[src/rtl/inst_fetch_ctrl.sv]
// Instruction fetch sequencer: one outstanding read, fixed-latency capture,
// ready/valid hand-off to the core and PC/retirement update on completion.
//
// state | meaning
// IDLE  | no fetch in progress, waiting for fetch_en
// FETCH | instrmem_rd strobe cycle, PC held
// WAIT  | latency down-counter running, capture at terminal count
// HOLD  | instr_out offered with instr_valid until instr_ready
// EXEC  | instruction accepted, waiting for complete_instr
module inst_fetch_ctrl #(
    parameter int unsigned MEM_LATENCY = 1,
    parameter logic [15:0] RESET_PC    = 16'h3000
) (
    input  logic        clock,
    input  logic        reset,
    input  logic        fetch_en,
    output logic [15:0] PC,
    output logic        instrmem_rd,
    input  logic [15:0] instr_dout,
    output logic        instr_valid,
    output logic [15:0] instr_out,
    input  logic        instr_ready,
    input  logic        complete_instr,
    input  logic        br_taken,
    input  logic [15:0] br_target,
    output logic [15:0] retired_cnt
);

    typedef enum logic [2:0] {
        IDLE  = 3'd0,
        FETCH = 3'd1,
        WAIT  = 3'd2,
        HOLD  = 3'd3,
        EXEC  = 3'd4
    } state_t;

    localparam logic [2:0] LAT = 3'(MEM_LATENCY);

    state_t      state_q, state_d;
    logic [2:0]  cnt_q, cnt_d;
    logic [15:0] pc_q, pc_d;
    logic [15:0] out_q, out_d;
    logic [15:0] ret_q, ret_d;
    logic        rd_q;
    logic        valid_q;
    logic [1:0]  warm_q;

    always_comb begin
        state_d = state_q;
        cnt_d   = cnt_q;
        pc_d    = pc_q;
        out_d   = out_q;
        ret_d   = ret_q;
        case (state_q)
            IDLE: begin
                // warm_q[1] keeps the first read two cycles clear of reset release
                if (fetch_en && warm_q[1]) state_d = FETCH;
            end
            FETCH: begin
                cnt_d   = LAT;
                state_d = WAIT;
            end
            WAIT: begin
                if (cnt_q <= 3'd1) begin
                    cnt_d   = 3'd0;
                    out_d   = instr_dout;
                    state_d = HOLD;
                end else begin
                    cnt_d = cnt_q - 3'd1;
                end
            end
            HOLD: begin
                if (instr_ready) state_d = EXEC;
            end
            EXEC: begin
                if (complete_instr) begin
                    pc_d    = br_taken ? br_target : pc_q + 16'd1;
                    ret_d   = (ret_q == 16'hFFFF) ? ret_q : ret_q + 16'd1;
                    state_d = fetch_en ? FETCH : IDLE;
                end
            end
            default: state_d = IDLE;
        endcase
    end

    always_ff @(posedge clock) begin
        if (!reset) begin
            state_q <= IDLE;
            cnt_q   <= 3'd0;
            pc_q    <= RESET_PC;
            out_q   <= 16'h0000;
            ret_q   <= 16'h0000;
            rd_q    <= 1'b0;
            valid_q <= 1'b0;
            warm_q  <= 2'b00;
        end else begin
            state_q <= state_d;
            cnt_q   <= cnt_d;
            pc_q    <= pc_d;
            out_q   <= out_d;
            ret_q   <= ret_d;
            rd_q    <= (state_d == FETCH);
            valid_q <= (state_d == HOLD);
            warm_q  <= {warm_q[0], 1'b1};
        end
    end

    assign PC          = pc_q;
    assign instrmem_rd = rd_q;
    assign instr_valid = valid_q;
    assign instr_out   = out_q;
    assign retired_cnt = ret_q;

endmodule

[config.mk]
export PLATFORM = asap7
export DESIGN_NAME = inst_fetch_ctrl
export DESIGN_NICKNAME = d
export VERILOG_FILES = /design/src/rtl/inst_fetch_ctrl.sv
export SDC_FILE = /design/constraint.sdc
export NUM_CORES = 1
export LEC_CHECK = 0
export ABC_AREA = 1
export BUFFER_PORTS_ARGS = -buffer_cell BUFx2_ASAP7_75t_R
export CAP_MARGIN = 20
export CORE_ASPECT_RATIO = 1.4
export CORE_MARGIN = 1
export CORE_UTILIZATION = 45
export CORNER = BC
export CTS_CLUSTER_SIZE = 8
export DETAILED_ROUTE_END_ITERATION = 6
export PLACE_DENSITY = 0.69
export SETUP_SLACK_MARGIN = 5.0
export SYNTH_ARGS = -nofsm -noshare
export SYNTH_HDL_FRONTEND = slang
export SYNTH_SLANG_ARGS = --single-unit
[constraint.sdc]
# times in ps, capacitances in fF
create_clock -name clock -period 250 [get_ports clock]
set_clock_uncertainty 5 [all_clocks]
set_input_delay 25 -clock clock [delete_from_list [all_inputs] [get_ports clock]]
set_output_delay 25 -clock clock [all_outputs]
set_load 1 [all_outputs]
# ---- Yosys cells after proc, flatten, opt, wreduce, memory -nomap -nowiden
# Index checks and enable logic that the tools add are counted.
# Widths: inputs -> output; s select.
dict set report op_classes {
  muxes 10
  bitwise_logic 1
  reduce_logical 6
  n_addsub 3
  eq_ne 7
  n_lt_le_gt_ge 1
}
# cell count
set op_table {}
lappend op_table {{$add 16x1->16 const B} 2}
lappend op_table {{$eq 16x16->1 const B} 1}
lappend op_table {{$mux 16} 1}
lappend op_table {{$mux 3} 5}
lappend op_table {{$pmux 3 s5} 1}
lappend op_table {{$eq 3x2->1 const B} 3}
lappend op_table {{$eq 3x1->1 const B} 2}
lappend op_table {{$pmux 3 s2} 1}
lappend op_table {{$reduce_and 2->1} 2}
lappend op_table {{$eq 3x3->1 const B} 1}
lappend op_table {{$le 3x1->1 const B} 1}
lappend op_table {{$logic_not 3->1} 1}
lappend op_table {{$reduce_and 3->1} 1}
lappend op_table {{$sub 3x1->3 const B} 1}
lappend op_table {{$mux 1} 2}
lappend op_table {{$reduce_bool 2->1} 1}
lappend op_table {{$logic_and 1x1->1} 1}
lappend op_table {{$not 1->1} 1}
dict set report totals {
  word_cells 37
  output_inout_bits 50
  register_bits 58
  input_bits 38
}

# ---- Longest topological paths before layout
dict set report logic_depth {
  depth_word 4
  mapped_depth 9
  ltp_nobuf 7
}

# ---- Worst setup path before layout
# No wires, ideal clock.
dict set report synth_timing {
  path_type {register to register}
  startpoint {reg ret_q[1], in the netlist retired_cnt[1]}
  endpoint {reg ret_q[12], in the netlist retired_cnt[12]}
  period_less_slack_ps 182.5
  arrival_time_ps 165.9
  path_buffers 2
  setup_slack_ps 67.5
  stages_incl_launch_ff 10
  setup_time_ps 11.6
  path_cell_list {DFFHQNx1 > NOR2x2 > NAND2x2 > NOR2x2 > AOI21x1 > BUFx6f > INVx5 > BUFx12f > NAND2x1 > AOI21x1}
}
dict set report synth_via {
  elab_chain_len 3
  word_cells_on_any_way 4
}
# element line_no
set synth_rtl {}
lappend synth_rtl {{start, declared} 43} ;# logic [15:0] ret_q, ret_d;
lappend synth_rtl {{start signal, assigned} 101} ;# ret_q <= ret_d;
lappend synth_rtl {{branches (longest 3 deep; another with $add 16x1->16)} --}
# Parallel ways; which one is timed is not known.
# A chain may end at the register's enable or synchronous reset.

# ---- Final worst setup path
dict set report layout_timing {
  startpoint {reg ret_q[9], in the netlist retired_cnt[9]}
  endpoint {reg ret_q[10], in the netlist retired_cnt[10]}
}
# Same word-level chain as after synthesis.

==> flow_metrics.py <==
metrics = {
    "timing": {
        "min_period_over_period_pct": 76.7,
        "setup_slack_ps": 58.3,
        "setup-tns-final_ps": 0,
        "hold_viol": 0,
        "drv_slew": 0,
        "relSlewSlack_pct": 60.5,
        "fin_worst_hold_slack_ps": 1.39,
        "setup_viol": 0,
        "min_period_ps": 192,
        "rsz0062_at_grt": "no",
        "max_freq_mhz": 5220,
        "worst_slew_pin_slew_ps": 126,
    },
    "power_and_ir_drop": {
        "p_per_area_mw_per_mm2": 14500,
        "p_int_mw": 0.713,
        "leakagePower_nw": 39.0,
        "pwr-share-seq_pct": 41.2,
        "swShare_pct": 22.7,
        "clkPwrFrac_pct": 47.3,
        "combPwrFrac_pct": 11.5,
        "p_switching_mw": 0.209,
        "fin_total_pwr_mw": 0.922,
        "ir_drop_mv": 5.93,
    },
    "floorplan": {
        "core_um2": 111,
        "die_h_um": 14.5,
        "initial_core_util_pct": 45.5,
        "ios": 88,
        "die_x_um": 10.9,
        "die_area_um2": 159,
        "fp-row-count": 46,
    },
    "min_path": {
        "min_path_cells": 4,
        "hp-class": "primary input to register",
    },
    "drt": {
        "dr.pass1.iters": 3,
        "ant_nets": 0,
        "viasPerCell": 5.86,
        "drt-m2-wl_um": 366,
        "drt_iter0_drc": 40,
        "routed_wl_um": 1030,
        "via_count": 3786,
        "avgRoutedWirePerCell_um": 1.59,
        "drc": 0,
        "dr_wl_m3_um": 522,
        "wl_m4_um": 86,
    },
    "synth": {
        "ys_ff_latch": 58,
        "postSynthAreaPerCell_um2": 0.118,
        "ys_seq_area_share_pct": 33.6,
        "synth-warning-count": 1,
        "syn_area_um2": 50.3,
        "syn-instance-count": 426,
        "syn_nets": 464,
        "synth.distinct_cells": 27,
    },
    "clock_tree": {
        "cts_max_path_buffers": 2,
        "cts_inserted_buffers": 9,
        "clk_latency_ps": 47,
        "h-tree-depth": 3,
        "cts_tree": "built",
        "cts_root_buf": "BUFx4",
        "path_clk_slew_ps": 17,
        "cts_sinks": 58,
    },
    "cells_and_area": {
        "syn_to_final_growth_pct": 26.5,
        "fillers": 667,
        "fin_nets": 587,
        "multiInputGateArea_um2": 28.6,
        "antenna_cells": 0,
        "seq_area_um2": 16.9,
        "fin_area_um2": 63.7,
        "final_util_pct": 57.5,
        "finalNonFillerCells": 646,
        "drive_above_1_share_pct": 38.1,
    },
    "worst_setup_path": {
        "crit_type": "register to register",
        "critPathMaxFanout": 13,
        "ff2ff_setup_slack_ps": 58,
        "end_kind": "register",
        "crit_arrival_ps": 222,
        "reg2regPathDepth": 7,
        "worstPathRequired_ps": 280,
        "startpoint_type": "register",
    },
    "placed_design": {
        "place_ws_ps": 56.5,
        "dp.cells": 595,
        "placed_area_um2": 58.4,
        "hpwl_um": 759,
        "numPortBuffers": 87,
        "gp_congestion": 0.525,
    },
    "grt": {
        "track_usage_pct": 8.31,
        "grt_pass1_wl_um": 1710,
        "grt_max_degree": 34,
        "grt_pass1_vias": 3910,
        "grt_overflow": 0,
    },
    "run_status": {
        "status": "finished, final reports clean",
    },
    "flow_run": {
        "cap_violations": 0,
    },
}
==> registers in the layout, indices dropped and copies added (netlist names) <==
name         flops
PC              16
cnt_q            3
instr_out       16
instr_valid      1
instrmem_rd      1
retired_cnt     16
state_q          3
warm_q           2
==> metal layers <==
| metal | GRT usage [%] | part of all wire (%) |
|---|---|---|
| M7 | 0 | 0 |
| M6 | 0 | 0 |
| M5 | 3.97 | 5.0 |
| M4 | 3.04 | 8.4 |
| M3 | 17.3 | 51 |
| M2 | 16.1 | 36 |
==> final timing paths <==
path | from | to
hold reg to reg | warm_q[0] | warm_q[1]
setup reg to reg | retired_cnt[9] | retired_cnt[10]
setup / recovery | retired_cnt[9] | retired_cnt[10]
hold / removal | br_target[10] | PC[10]
==> cells in the mapped netlist <==
| library cell | number | area (um2) |
|---|---|---|
| AO21x1 | 13 | 1.14 |
| NAND2x1 | 74 | 6.47 |
| OAI21x1 | 25 | 2.92 |
| OA211x2 | 18 | 2.10 |
| NOR3x1 | 1 | 0.160 |
| INVx5 | 1 | 0.102 |
| BUFx6f | 2 | 0.292 |
| BUFx12f | 1 | 0.262 |
| XOR2x2 | 9 | 1.44 |
| AOI21x1 | 37 | 4.32 |
| NOR2x2 | 2 | 0.292 |
| OR4x1 | 2 | 0.204 |
| OA21x2 | 14 | 1.43 |
| NAND3x1 | 4 | 0.642 |
| INVx1 | 64 | 2.80 |
| AOI211x1 | 1 | 0.175 |
| OR2x2 | 4 | 0.350 |
| AND3x1 | 9 | 0.787 |
| DFFHQNx1 | 58 | 16.9 |
| INVx2 | 2 | 0.117 |
| NAND2x2 | 1 | 0.146 |
| AO32x1 | 1 | 0.117 |
| BUFx2 | 11 | 0.802 |
| NOR2x1 | 54 | 4.72 |
| BUFx3 | 5 | 0.437 |
| AND2x2 | 12 | 1.05 |
| XNOR2x2 | 1 | 0.160 |
==> cell type report <==
class                      count  share of cell area (%)
clock inverter                 2                   0.275
timing repair buffer         131                    15.2
inverter                      67                    4.74
tap                           92                    4.21
clock buffer                  14                    4.05
sequential                    58                    26.6
multi-input combinational    282                    45.0
==> critical path, cell delays in order (launching register included) <==
cell	delay, ps
DFFHQNx1	50
NOR2x1	22
NAND2x1	18
NOR2x1	12
AOI21x1	15
BUFx3	30
OAI21x1	15
AOI21x1	10
==> power by group through the flow <==
stage               Combinational, mW  Clock, mW  Sequential (mW)
floorplan                      0.0654          0            0.391
global placement               0.0930          0            0.392
detailed placement             0.0942          0            0.392
CTS                             0.106      0.439            0.380
global route                    0.112      0.450            0.380
finish                          0.106      0.436            0.379
==> repair_timing <==
item	CTS	global route
resized for setup	0	0
hold buffers	34	1
setup buffers	0	0
endpoints found under the hold margin	32	1
==> placed cells by master, fill, tap and decap left out, types with 2 or more instances in the layout <==
cell      Yosys  routed
OR2x2         4       4
INVx1        64      64
OA211x2      18      18
INVx5         1       2
NOR2x1       54      54
BUFx24        0       3
OA21x2       14      14
BUFx2        11     122
AOI21x1      37      37
BUFx4         0       9
BUFx3         5       9
INVx2         2       2
OAI21x1      25      25
XOR2x2        9       9
NOR2x2        2       2
NAND3x1       4       4
AO21x1       13      13
AND3x1        9       9
OR4x1         2       2
DFFHQNx1     58      58
AND2x2       12      12
NAND2x1      74      74
==> logic make-up (layout without fill, tap and decap cells) <==
| logic type | count (synthesis) | after routing | synth area share, % |
|---|---|---|---|
| buffers and inverters | 86 | 214 | 9.56 |
| flip-flops | 58 | 58 | 33.6 |
| XOR/XNOR | 10 | 10 | 3.19 |
| AND/OR/NAND/NOR | 163 | 163 | 29.5 |
| AO/OA/AOI/OAI | 109 | 109 | 24.2 |
Note: power is estimated with default switching activity, not from simulation.
